## src/rtl/fft_pkg.sv

```systemverilog
// rtl/fft_pkg.sv - shared constants, stage-1 record type and output field helper
// for the twiddle-multiply sequencer.
package fft_pkg;

  localparam int N_LOG2_DEF = 6;
  localparam int X_W        = 9;
  localparam int W_W        = 10;
  localparam int Y_W        = 20;
  localparam int OUT_W      = 15;
  localparam int TRUN_W     = 3;

  localparam logic signed [W_W-1:0] TW_ONE     = 10'sd256;
  localparam logic [TRUN_W-1:0]     TRUN_ROUND = 3'd4;
  localparam logic [TRUN_W-1:0]     TRUN_NONE  = 3'd0;

  localparam int OUT_SIGN = 19;
  localparam int OUT_MSB  = 16;
  localparam int OUT_LSB  = 3;

  typedef struct packed {
    logic           sof;
    logic           eof;
    logic           bypass;
    logic [X_W-1:0] x_r;
    logic [X_W-1:0] x_i;
  } s1_t;

  // Keep the sign bit and drop y[18:17]: overflow wraps instead of saturating.
  function automatic logic signed [OUT_W-1:0] out_field(input logic signed [Y_W-1:0] y);
    return {y[OUT_SIGN], y[OUT_MSB:OUT_LSB]};
  endfunction

endpackage

```

## src/rtl/tw_mult_sched_if.sv

```systemverilog
// rtl/tw_mult_sched_if.sv - sample input stream and multiplied output stream
// bundled as one interface.
interface tw_mult_sched_if;
  import fft_pkg::*;

  logic                    in_valid;
  logic                    in_ready;
  logic                    in_sof;
  logic signed [X_W-1:0]   in_r;
  logic signed [X_W-1:0]   in_i;
  logic                    out_valid;
  logic                    out_ready;
  logic                    out_sof;
  logic                    out_eof;
  logic signed [OUT_W-1:0] out_r;
  logic signed [OUT_W-1:0] out_i;

  modport master (
    output in_valid, in_sof, in_r, in_i, out_ready,
    input  in_ready, out_valid, out_sof, out_eof, out_r, out_i
  );

  modport slave (
    input  in_valid, in_sof, in_r, in_i, out_ready,
    output in_ready, out_valid, out_sof, out_eof, out_r, out_i
  );

endinterface

```

## src/rtl/tw_mult_sched_multiplier_tw.sv

```systemverilog
// rtl/tw_mult_sched_multiplier_tw.sv - combinational complex multiply by the
// twiddle, symmetric rounding and output field extraction.
module multiplier_tw
  import fft_pkg::*;
(
  input  logic signed [X_W-1:0]   x_r,
  input  logic signed [X_W-1:0]   x_i,
  input  logic signed [W_W-1:0]   w_r,
  input  logic signed [W_W-1:0]   w_i,
  input  logic [TRUN_W-1:0]       trun,
  output logic signed [OUT_W-1:0] y_r,
  output logic signed [OUT_W-1:0] y_i
);

  logic signed [Y_W-1:0] xr, xi, wr, wi, t;
  logic signed [Y_W-1:0] sum_r, sum_i, rnd_r, rnd_i;

  always_comb begin
    xr    = {{(Y_W-X_W){x_r[X_W-1]}}, x_r};
    xi    = {{(Y_W-X_W){x_i[X_W-1]}}, x_i};
    wr    = {{(Y_W-W_W){w_r[W_W-1]}}, w_r};
    wi    = {{(Y_W-W_W){w_i[W_W-1]}}, w_i};
    t     = {{(Y_W-TRUN_W){1'b0}}, trun};
    sum_r = xr * wr - xi * wi;
    sum_i = xr * wi + xi * wr;
    // Rounding moves away from zero, so negative sums subtract the constant.
    rnd_r = sum_r[Y_W-1] ? sum_r - t : sum_r + t;
    rnd_i = sum_i[Y_W-1] ? sum_i - t : sum_i + t;
    y_r   = out_field(rnd_r);
    y_i   = out_field(rnd_i);
  end

endmodule

```

## src/rtl/tw_mult_sched.sv

```systemverilog
// rtl/tw_mult_sched.sv - frame sample counter, twiddle ROM addressing and the
// two-register pipeline around the shared twiddle multiplier.
module tw_mult_sched
  import fft_pkg::*;
#(
  parameter  int N_LOG2  = N_LOG2_DEF,
  localparam int STAGE_W = $clog2(N_LOG2)
) (
  input  logic                  clk,
  input  logic                  rst,
  input  logic [STAGE_W-1:0]    cfg_stage,
  input  logic                  cfg_round,
  tw_mult_sched_if.slave        strm,
  output logic                  tw_en,
  output logic [N_LOG2-2:0]     tw_addr,
  input  logic signed [W_W-1:0] tw_r,
  input  logic signed [W_W-1:0] tw_i,
  output logic                  err_sof
);

  logic                    advance, accept;
  logic [N_LOG2-1:0]       k_q, k_cur, span_mask;
  logic [STAGE_W-1:0]      stage_q, stage_cur, cfg_clamped;
  int                      span_log2;
  s1_t                     s1_q, s1_next;
  logic                    s1_valid;
  logic signed [W_W-1:0]   w_r, w_i;
  logic [TRUN_W-1:0]       trun;
  logic signed [OUT_W-1:0] y_r, y_i;

  always_comb begin
    advance     = !strm.out_valid || strm.out_ready;
    accept      = strm.in_valid && advance;
    cfg_clamped = (int'(cfg_stage) > N_LOG2 - 1) ? STAGE_W'(N_LOG2 - 1) : cfg_stage;
    // An SOF sample is index 0 and already uses the stage it latches.
    k_cur       = strm.in_sof ? '0 : k_q;
    stage_cur   = strm.in_sof ? cfg_clamped : stage_q;
    // The span L is 2**span_log2; bit span_log2 of k selects the half of each 2L block.
    span_log2   = N_LOG2 - 1 - int'(stage_cur);
    span_mask   = ~({N_LOG2{1'b1}} << span_log2);
    tw_addr     = (N_LOG2-1)'(k_cur & span_mask) << stage_cur;

    s1_next.sof    = (k_cur == '0);
    s1_next.eof    = &k_cur;
    s1_next.bypass = ((k_cur >> span_log2) & N_LOG2'(1)) == '0;
    s1_next.x_r    = strm.in_r;
    s1_next.x_i    = strm.in_i;

    w_r  = s1_q.bypass ? TW_ONE : tw_r;
    w_i  = s1_q.bypass ? '0     : tw_i;
    trun = cfg_round ? TRUN_ROUND : TRUN_NONE;
  end

  assign strm.in_ready = advance;
  assign tw_en         = accept;

  multiplier_tw u_multiplier_tw (
    .x_r  (signed'(s1_q.x_r)),
    .x_i  (signed'(s1_q.x_i)),
    .w_r  (w_r),
    .w_i  (w_i),
    .trun (trun),
    .y_r  (y_r),
    .y_i  (y_i)
  );

  always_ff @(posedge clk) begin
    if (rst) begin
      k_q            <= '0;
      stage_q        <= '0;
      err_sof        <= 1'b0;
      s1_valid       <= 1'b0;
      s1_q           <= '0;
      strm.out_valid <= 1'b0;
      strm.out_sof   <= 1'b0;
      strm.out_eof   <= 1'b0;
      strm.out_r     <= '0;
      strm.out_i     <= '0;
    end else if (advance) begin
      s1_valid <= strm.in_valid;
      if (accept) begin
        s1_q <= s1_next;
        k_q  <= k_cur + 1'b1;
        if (strm.in_sof) begin
          stage_q <= cfg_clamped;
          err_sof <= err_sof || (k_q != '0);
        end
      end
      strm.out_valid <= s1_valid;
      strm.out_sof   <= s1_valid && s1_q.sof;
      strm.out_eof   <= s1_valid && s1_q.eof;
      if (s1_valid) begin
        strm.out_r <= y_r;
        strm.out_i <= y_i;
      end
    end
  end

endmodule

```

## src/flat_wrapper.sv

```systemverilog
// flat-port wrapper written by rule: the top's interface ports become plain ports
module tw_mult_sched_flat import fft_pkg::*;
#(
  parameter  int N_LOG2  = N_LOG2_DEF,
  localparam int STAGE_W = $clog2(N_LOG2)
)
  (clk, rst, cfg_stage, cfg_round, tw_en, tw_addr, tw_r, tw_i, err_sof, strm_in_valid, strm_in_sof, strm_in_r, strm_in_i, strm_out_ready, strm_in_ready, strm_out_valid, strm_out_sof, strm_out_eof, strm_out_r, strm_out_i);
  tw_mult_sched_if strm_i ();
  input  logic clk;
  input  logic rst;
  input  logic [STAGE_W-1:0] cfg_stage;
  input  logic cfg_round;
  output logic tw_en;
  output logic [N_LOG2-2:0] tw_addr;
  input  logic signed [W_W-1:0] tw_r;
  input  logic signed [W_W-1:0] tw_i;
  output logic err_sof;
  input wire logic [$bits(strm_i.in_valid)-1:0] strm_in_valid;
  input wire logic [$bits(strm_i.in_sof)-1:0] strm_in_sof;
  input wire logic [$bits(strm_i.in_r)-1:0] strm_in_r;
  input wire logic [$bits(strm_i.in_i)-1:0] strm_in_i;
  input wire logic [$bits(strm_i.out_ready)-1:0] strm_out_ready;
  output wire logic [$bits(strm_i.in_ready)-1:0] strm_in_ready;
  output wire logic [$bits(strm_i.out_valid)-1:0] strm_out_valid;
  output wire logic [$bits(strm_i.out_sof)-1:0] strm_out_sof;
  output wire logic [$bits(strm_i.out_eof)-1:0] strm_out_eof;
  output wire logic [$bits(strm_i.out_r)-1:0] strm_out_r;
  output wire logic [$bits(strm_i.out_i)-1:0] strm_out_i;
  assign strm_i.in_valid = strm_in_valid;
  assign strm_i.in_sof = strm_in_sof;
  assign strm_i.in_r = strm_in_r;
  assign strm_i.in_i = strm_in_i;
  assign strm_i.out_ready = strm_out_ready;
  assign strm_in_ready = strm_i.in_ready;
  assign strm_out_valid = strm_i.out_valid;
  assign strm_out_sof = strm_i.out_sof;
  assign strm_out_eof = strm_i.out_eof;
  assign strm_out_r = strm_i.out_r;
  assign strm_out_i = strm_i.out_i;
  tw_mult_sched #(.N_LOG2(N_LOG2)) u_core (.clk(clk), .rst(rst), .cfg_stage(cfg_stage), .cfg_round(cfg_round), .strm(strm_i), .tw_en(tw_en), .tw_addr(tw_addr), .tw_r(tw_r), .tw_i(tw_i), .err_sof(err_sof));
endmodule
```

## config.mk

```make
export PLATFORM = ihp-sg13g2
export DESIGN_NAME = tw_mult_sched_flat
export DESIGN_NICKNAME = d
export VERILOG_FILES = /design/src/rtl/fft_pkg.sv /design/src/rtl/tw_mult_sched_if.sv /design/src/rtl/tw_mult_sched_multiplier_tw.sv /design/src/rtl/tw_mult_sched.sv /design/src/flat_wrapper.sv
export SDC_FILE = /design/constraint.sdc
export NUM_CORES = 1
export LEC_CHECK = 0
export ABC_AREA = 1
export BUFFER_PORTS_ARGS = -buffer_cell sg13g2_buf_2
export CAP_MARGIN = 20
export CORE_MARGIN = 18
export CORE_UTILIZATION = 61
export CTS_CLUSTER_SIZE = 5
export DETAILED_ROUTE_END_ITERATION = 16
export PLACE_DENSITY_LB_ADDON = 0.08
export SLEW_MARGIN = 20
export SYNTH_ARGS = -nofsm -noshare
export SYNTH_HDL_FRONTEND = slang
export SYNTH_SLANG_ARGS = --single-unit
```

## constraint.sdc

```tcl
create_clock -name clk -period 4.5 [get_ports clk]
set_clock_uncertainty 0.05 [all_clocks]
set_input_delay 0.675 -clock clk [delete_from_list [all_inputs] [get_ports clk]]
set_output_delay 0.675 -clock clk [all_outputs]
set_load 0.01 [all_outputs]
```

== Word level (Yosys, flattened, before mapping) ==
Cells that the tools add are included.

* $add $sub $neg: 8
* Multiply operators: 4
* Magnitude comparators: 1
* Shifts and indexed selects: 3
* Mux-type cells: 8
* Bitwise logic cells: 2
* Reduce and logical (&&, ||, !) cells: 13

{| class="wikitable"
|+ Operator list
! cell !! number
|-
| $mul 9x10->19 || 4
|-
| $add 20x4->20 || 2
|-
| $mux 20 || 2
|-
| $sub 20x4->20 || 2
|-
| $shl 6x32->5 const A || 1
|-
| $shr 6x32->1 || 1
|-
| $add 19x19->20 || 1
|-
| $mux 10 || 2
|-
| $sub 19x19->20 || 1
|-
| $logic_not 6->1 || 2
|-
| $mux 3 || 3
|-
| $add 6x1->6 const B || 1
|-
| $mux 6 || 1
|-
| $reduce_and 6->1 || 1
|-
| $reduce_bool 6->1 || 1
|-
| $and 5x5->5 || 1
|-
| $not 5->5 || 1
|-
| $shl 5x3->5 || 1
|-
| $reduce_and 2->1 || 2
|-
| $sub 3x3->4 const A || 1
|-
| $gt 3x3->1 const B || 1
|-
| $logic_and 1x1->1 || 3
|-
| $reduce_and 3->1 || 1
|-
| $logic_or 1x1->1 || 2
|-
| $logic_not 1->1 || 1
|}

* Register bits: 65
* Input bits: 47
* Output and inout bits: 41
* Word-level logic and storage cells: 53

== Logic depth before layout (Yosys ltp) ==
Gate-level depths: netlist of run 1.

* Word-level depth: 8
* Depth in mapped cells: 66
* Gate-level depth less buffers: 62

== Cells and area by module ==
A second synthesis of run 1 with hierarchy kept.

* Cells, all modules: 3443
* Area total of the unflattened synthesis: 37684.3 µm²

{| class="wikitable"
|+ By module, submodules not included
! module !! instances !! cells an instance !! area an instance (µm²) !! sequential area each (µm²)
|-
| multiplier_tw || 1 || 3075 || 31907.4 || 0.0
|-
| tw_mult_sched || 1 || 368 || 5776.9 || 3184.3
|}

== Least setup slack after synthesis of run 1 ==
OpenSTA, ideal clock, no wires.

* Path kind: input to register
* Start point: input port tw_i[6]
* End point: register u_core.strm.out_r[13] (netlist name)
* Setup time: 118 ps
* Data arrival time: 4713 ps
* Required time: 4332 ps
* Setup slack: -381 ps
* Stages on the path: 48
* Buffers on the path: 3
* Path through: nand2_2 buf_8 buf_4 nor2_1 xor2_1 xnor2_1 xnor2_1 xnor2_1 xor2_1 xor2_1 xor2_1 xor2_1 xnor2_1 xnor2_1 xnor2_1 xor2_1 nand3b_1 nand3_1 [12 not listed] buf_8 xor2_1 nand3_1 nand2_2 nand3_1 nand2_2 nand3_1 nand2_2 nand3_1 nand2_2 nand3_1 nand2_2 nand2_1 nand2_2 nand2_1 nand2_1 nor2b_1 nor2b_2

* Word-level cells in the longest chain between the ends: 5
* Elaborated cells between the ends (all ways): 6
* Those cells by class: add/sub: 3; mul: 1; mux: 2

{| class="wikitable"
|+ RTL lines
! element !! RTL line !! text
|-
| start, declared || flat_wrapper.sv:16 || <nowiki>input logic signed [W_W-1:0] tw_i;</nowiki>
|-
| $mux 10 (*) || tw_mult_sched.sv:50 || <nowiki>w_i = s1_q.bypass ? '0 : tw_i;</nowiki>
|-
| $mul 9x10->19 (*) || tw_mult_sched_multiplier_tw.sv:24 || <nowiki>sum_r = xr * wr - xi * wi;</nowiki>
|-
| $sub 19x19->20 (*) || tw_mult_sched_multiplier_tw.sv:24 ||
|-
| $add 20x4->20 / $sub 20x4->20 (equally long branches) || tw_mult_sched_multiplier_tw.sv:27 || <nowiki>rnd_r = sum_r[Y_W-1] ? sum_r - t : sum_r + t;</nowiki>
|-
| $mux 20 (*) || tw_mult_sched_multiplier_tw.sv:27 ||
|}

Mark *: on every way between the ends. The rest lies on a longest branch, timed or not.
A chain may end at the register's enable or synchronous reset.

== Worst setup path after layout of run 1 ==
* Start point: input port tw_i[2]
* End point: register u_core.strm.out_i[13] (netlist name)

* Word-level cells in the longest chain between the ends: 5
* Elaborated cells between the ends (all ways): 6
* Those cells by class: add/sub: 3; mul: 1; mux: 2

{| class="wikitable"
|+ RTL lines
! element !! RTL line !! text
|-
| $mux 10 (*) || tw_mult_sched.sv:50 ||
|-
| $mul 9x10->19 (*) || tw_mult_sched_multiplier_tw.sv:25 || <nowiki>sum_i = xr * wi + xi * wr;</nowiki>
|-
| $add 19x19->20 (*) || tw_mult_sched_multiplier_tw.sv:25 ||
|-
| $add 20x4->20 / $sub 20x4->20 (equally long branches) || tw_mult_sched_multiplier_tw.sv:28 || <nowiki>rnd_i = sum_i[Y_W-1] ? sum_i - t : sum_i + t;</nowiki>
|-
| $mux 20 (*) || tw_mult_sched_multiplier_tw.sv:28 ||
|}

Marks and branches as above.

==> results of run 1 <==
-- what timing repair did --
action	CTS	global route
setup buffers	308	167
pin swaps	171	282
endpoints found under the setup margin	26	29
resized for setup	66	154
-- worst register-to-register path: cells and delay by family, from the launching register on --
family / cells / stage delay (ps)
compound gates: 2 / 250
xor+xnor: 4 / 760
buf+inv: 11 / 1060
flops: 1 / 230
simple gates: 43 / 3670
-- metal layers --
layer	up-vias	part of all wire (%)	global-route usage (%)
Metal3	3733	34	23.45
Metal5	-	0.65	0.09742
Metal2	14583	44	44.86
Metal4	125	21	4.461
Metal1	14868	-	-
-- cell families after synthesis --
logic type / Yosys count / share of synthesized area [%]
and+or+nand+nor: 1596 / 35.06
xor gates and xnor gates: 836 / 31.93
other: 1 / 0.01910
buffers and inverters: 454 / 10.95
AOI/OAI and AO/OA: 527 / 13.66
DFF: 65 / 8.379
-- final timing paths --
kind                                     start  cells after the start                                 end  slack, ps
hold / removal     u_core.err_sof$_SDFFE_PP0P_                      2         u_core.err_sof$_SDFFE_PP0P_        260
hold reg to reg    u_core.err_sof$_SDFFE_PP0P_                      2         u_core.err_sof$_SDFFE_PP0P_        260
setup reg to reg  u_core.s1_q[18]$_SDFFE_PP0P_                     60  u_core.strm.out_i[13]$_SDFFE_PP0P_      -1600
setup / recovery                       tw_i[2]                     60  u_core.strm.out_i[13]$_SDFFE_PP0P_      -1650
-- final cells by class --
type,count,area [um^2],share of cell area (%)
multi-input cells,2959,31190,57.41
tie cells,65,471.7,0.8684
inverters,310,1869,3.440
repair buffers,2062,16780,30.88
clock inverters,15,81.65,0.1503
clock buffers,17,749.3,1.379
flip-flops and latches,65,3186,5.865
-- stage by stage --
step                      setup TNS [ps]  instances  instance area [um^2]  utilization (%)
after global placement            -13210       5035                 49220            80.42
after CTS                          -9619       5358                 52590            85.91
after global routing              -39470       5493                 54320            88.75
after floorplan                    -1834       3543                 38550                -
after detailed placement          -20490       5035                 49220            80.42
final                             -32840       5493                 54320            88.75
-- state kept, by name, summed over array words and instances (netlist names) --
register	cells
u_core.strm.out_sof	1
u_core.stage_q	3
u_core.strm.out_r	15
u_core.s1_valid	1
u_core.strm.out_eof	1
u_core.s1_q	21
u_core.strm.out_i	15
u_core.err_sof	1
u_core.k_q	6
u_core.strm.out_valid	1
-- cells in the final DEF, fill, tap and decap left out, types with 24 or more instances in the layout --
master / synthesis / routed
nor2_2: 34 / 63
buf_1: 40 / 1772
and2_1: 93 / 93
tiehi: 1 / 65
buf_8: 35 / 56
nand2_2: 145 / 219
xor2_1: 415 / 415
buf_4: 23 / 36
a21oi_1: 243 / 218
nand2b_1: 95 / 95
xnor2_1: 421 / 421
nand2_1: 506 / 432
nor2b_1: 114 / 107
buf_16: 13 / 24
o21ai_1: 163 / 163
nor2_1: 377 / 348
buf_2: 33 / 191
dfrbpq_1: 65 / 64
inv_1: 284 / 289
a21o_1: 92 / 92
nand3_1: 177 / 177
a21oi_2: 7 / 32
==> flow_metrics.py, run 1 <==
metrics = {
    "sta": {
        "setup-violations-final": 30,
        "drv_fanout": 1,
        "rsz0062_at_grt": "yes",
        "fin_crit_ps": 6154,
        "drv_slew": 0,
        "hold_ws_ps": 255.1,
        "period_share_pct": 136.7,
        "hold_violations": 0,
        "worstMarginPinSlew_ps": 327.2,
        "relSlewSlack_pct": 86.95,
        "setup_slack_ps": -1654,
        "max_freq_mhz": 162.5,
    },
    "synth": {
        "synth-main-ff-cell": "dfrbpq_1",
        "yosysTopAreaCell": "xnor2_1",
        "netlist.area_leader.share_pct": 16.08,
        "yosysSeqAreaShare_pct": 8.379,
        "syn-cell-area_um2": 38000,
        "postSynthAreaPerCell_um2": 10.92,
        "synthTopCellsByArea": "xnor2_1, xor2_1, nand2_1, dfrbpq_1, nor2_1",
        "synth_cell_types": 38,
        "yosysMostFrequentCell": "nand2_1",
        "yosys_warnings": 1,
        "synth-seq-cells": 65,
        "netlist_instances": 3479,
        "synthTopCellsByCount": "nand2_1, xnor2_1, xor2_1, nor2_1, inv_1",
    },
    "global_routing": {
        "antenna_found_initial": 0,
        "grt_use_total_pct": 17.53,
        "grt-ovfl-total": 0,
        "grt_pass1_wl_mm": 173.5,
        "grt_pass1_vias": 27364,
        "grt_max_degree": 17,
    },
    "layout": {
        "area_delta_synth_final_pct": 42.93,
        "n_fill_cell": 1904,
        "drive_gt1_share_pct": 12.45,
        "nets": 5527,
        "antenna_cells_inserted": 0,
    },
    "min_path": {
        "hp-class": "register to register",
    },
    "detailed_routing": {
        "wl_metal2_mm": 58.86,
        "wire_per_inst_um": 24.40,
        "wl_metal3_mm": 45.95,
        "viasPerCell": 6.064,
        "dr.pass1.iters": 7,
        "routed_wl_mm": 134.0,
        "first_iter_violations": 3627,
        "dr_total_vias": 33309,
        "route.detailed.drc": 0,
        "wl_metal4_mm": 28.34,
        "ant_nets": 0,
    },
    "clocking": {
        "clkTransAtPathRegs_ps": 30,
        "cts_sinks": 65,
        "clock-root-buffer": "buf_8",
        "tritoncts": "built",
        "clk-insertion-delay-late_ps": 310,
        "max-clock-path-buffers": 2,
        "postCtsHoldBufs": 0,
        "htreeDepth": 4,
        "cts-buffers-inserted": 17,
    },
    "critical_path": {
        "required_ps": 4650,
        "cp.arrival_ps": 6310,
        "start_kind": "primary input",
        "critical_path.slowest_cell": "xnor2_1",
        "endpoint_kind": "register",
        "critPathKind": "primary input to register",
        "cp.buffers_inverters": 11,
        "path_delay_family": "simple AND/OR/NAND/NOR gates",
        "cpPeakStageDelay_ps": 220,
        "cp_max_fo": 5,
        "path_common_cell": "nand2_2",
    },
    "die": {
        "core_region_area_um2": 61210,
        "die_height_um": 285.6,
        "fp-row-count": 65,
        "io-pin-count": 88,
        "n_tap_cell": 0,
        "start_util_pct": 62.09,
        "die_width_um": 285.6,
        "dieArea_um2": 81570,
    },
    "run_status": {
        "status": "finished with violations",
        "violations": "fanout limit, setup timing",
    },
    "placed_design": {
        "pre_cts_ws_ps": -1245,
        "place_congestion": 0.5250,
        "port_buffers": 87,
        "hpwl_mm": 84.02,
    },
    "run": {
        "cap_violations": 0,
    },
}
Power of run 1 is left out: the tool's default activity adds up to more than one toggle a clock period on the data nets, which glitch-free logic cannot reach.
==> run 2, diff against run 1 <==
--- a/config.mk
+++ b/config.mk
@@ -8,7 +8,6 @@
 export ABC_AREA = 1
 export BUFFER_PORTS_ARGS = -buffer_cell sg13g2_buf_2
 export CAP_MARGIN = 20
-export CORE_MARGIN = 18
 export CORE_UTILIZATION = 61
 export CTS_CLUSTER_SIZE = 5
 export DETAILED_ROUTE_END_ITERATION = 16
==> flow_metrics.py, run 2 (synthesis results as in run 1) <==
metrics = {
    "detailed_routing": {
        "dr_total_vias": 33786,
        "dr.pass1.iters": 6,
        "first_iter_violations": 4175,
        "ant_nets": 0,
        "wl_metal2_mm": 58.73,
        "wire_per_inst_um": 26.03,
        "wl_metal4_mm": 34.86,
        "routed_wl_mm": 141.9,
        "wl_metal3_mm": 47.11,
        "route.detailed.drc": 0,
        "viasPerCell": 6.199,
    },
    "critical_path": {
        "reg2reg_slack_ps": -1870,
        "critPathKind": "primary input to register",
        "cp_max_fo": 6,
        "startpoint": "tw_i[4]",
        "path_common_cell": "buf_1",
        "cpPeakStageDelay_ps": 300,
        "critPathCapture": "u_core.strm.out_r[13]$_SDFFE_PP0P_",
        "start_kind": "primary input",
        "reg2reg_depth": 59,
        "critical_path.slowest_cell": "xor2_1",
        "endpoint_kind": "register",
        "required_ps": 4640,
        "cp.arrival_ps": 6560,
        "reg2reg_to": "u_core.strm.out_r[13]$_SDFFE_PP0P_",
        "reg2reg_from": "u_core.s1_q[18]$_SDFFE_PP0P_",
    },
    "min_path": {
        "hp-class": "register to register",
    },
    "die": {
        "io-pin-count": 88,
        "n_tap_cell": 0,
        "die_height_um": 284.6,
        "die_width_um": 284.6,
        "core_region_area_um2": 61210,
        "start_util_pct": 62.09,
        "fp-row-count": 65,
        "dieArea_um2": 81000,
    },
    "sta": {
        "max_freq_mhz": 155.9,
        "setup-violations-final": 30,
        "relSlewSlack_pct": 83.86,
        "fin_crit_ps": 6413,
        "drv_fanout": 1,
        "hold_violations": 0,
        "tns_ps": -39850,
        "drv_slew": 0,
        "setup_slack_ps": -1913,
        "period_share_pct": 142.5,
        "worstMarginPinSlew_ps": 404.7,
        "rsz0062_at_grt": "yes",
    },
    "placed_design": {
        "pre_cts_ws_ps": -1052,
        "place_congestion": 0.5272,
        "hpwl_mm": 84.21,
        "port_buffers": 87,
        "place_inst": 5009,
    },
    "global_routing": {
        "grt_pass1_wl_mm": 176.1,
        "grt_max_degree": 17,
        "grt-ovfl-total": 0,
        "grt_use_total_pct": 18.05,
        "grt_pass1_vias": 27438,
        "antenna_found_initial": 0,
    },
    "clocking": {
        "clk-insertion-delay-late_ps": 310,
        "htreeDepth": 4,
        "clock-root-buffer": "buf_8",
        "cts-buffers-inserted": 17,
        "postCtsHoldBufs": 0,
        "clkTransAtPathRegs_ps": 30,
        "cts_sinks": 65,
        "max-clock-path-buffers": 2,
        "tritoncts": "built",
    },
    "layout": {
        "finish.utilization_pct": 88.12,
        "final_common_cell": "buf_1",
        "reg_top3": "u_core.s1_q x21, u_core.strm.out_i x15, u_core.strm.out_r x15",
        "area_delta_synth_final_pct": 41.93,
        "final_cell_mix": "buf_1, nand2_1, xnor2_1",
        "n_fill_cell": 1927,
        "antenna_cells_inserted": 0,
        "nets": 5484,
        "drive_gt1_share_pct": 12.73,
        "final_cells": 5450,
        "regMostFlops": "u_core.s1_q",
        "largest_reg_flops": 21,
    },
    "run_status": {
        "status": "finished with violations",
        "violations": "fanout limit, setup timing",
    },
    "run": {
        "cap_violations": 0,
    },
}
run 2: how the worst min path moves through the flow:
stage | from | endpoint | slack (ps) | depth (start not counted)
finish | u_core.err_sof$_SDFFE_PP0P_ | u_core.err_sof$_SDFFE_PP0P_ | 250 | 2
global route | u_core.err_sof$_SDFFE_PP0P_ | u_core.err_sof$_SDFFE_PP0P_ | 280 | 2
CTS | u_core.err_sof$_SDFFE_PP0P_ | u_core.err_sof$_SDFFE_PP0P_ | 240 | 2
detailed placement | u_core.err_sof$_SDFFE_PP0P_ | u_core.err_sof$_SDFFE_PP0P_ | 230 | 2
global placement | u_core.err_sof$_SDFFE_PP0P_ | u_core.err_sof$_SDFFE_PP0P_ | 220 | 2
floorplan | u_core.s1_valid$_SDFFE_PP0P_ | u_core.s1_valid$_SDFFE_PP0P_ | 230 | 2
run 2: what timing repair did:
action	CTS	global route
gates resized for setup	123	99
hold endpoints to repair	0	0
setup endpoints to repair	24	30
setup buffers	286	176
pin swaps	153	221
run 2: worst max-delay path, delay by kind of cell:
kind            cells  cell delay, ps
simple gates       25            2280
buf+inv            26            2140
xor+xnor            7            1370
compound gates      1              60
run 2: per-layer routing:
| layer | up-vias | global-route usage, % | share of wire, % |
|---|---|---|---|
| Metal4 | 291 | 4.558 | 25 |
| Metal5 | - | 0.1065 | 0.84 |
| Metal2 | 14592 | 46.40 | 41 |
| Metal3 | 4133 | 23.94 | 33 |
| Metal1 | 14770 | - | - |
run 2: cell type report:
class / count / area (um^2) / area share [%]
Clock buffer: 17 / 749.3 / 1.389
Clock inverter: 15 / 81.65 / 0.1514
Inverter: 310 / 1843 / 3.418
Multi-Input combinational cell: 2959 / 31220 / 57.87
Sequential cell: 65 / 3184 / 5.904
Tie cell: 65 / 471.7 / 0.8746
Timing Repair Buffer: 2019 / 16390 / 30.39
run 2: metrics by stage:
| stage | area (um^2) | hold slack [ps] |
|---|---|---|
| floorplan | 38550 | 228.4 |
| global placement | 49030 | 222.6 |
| detailed placement | 49030 | 229.9 |
| CTS | 52460 | 237.1 |
| global route | 53940 | 277.0 |
| finish | 53940 | 251.2 |
Power of run 2 is left out for the same reason.
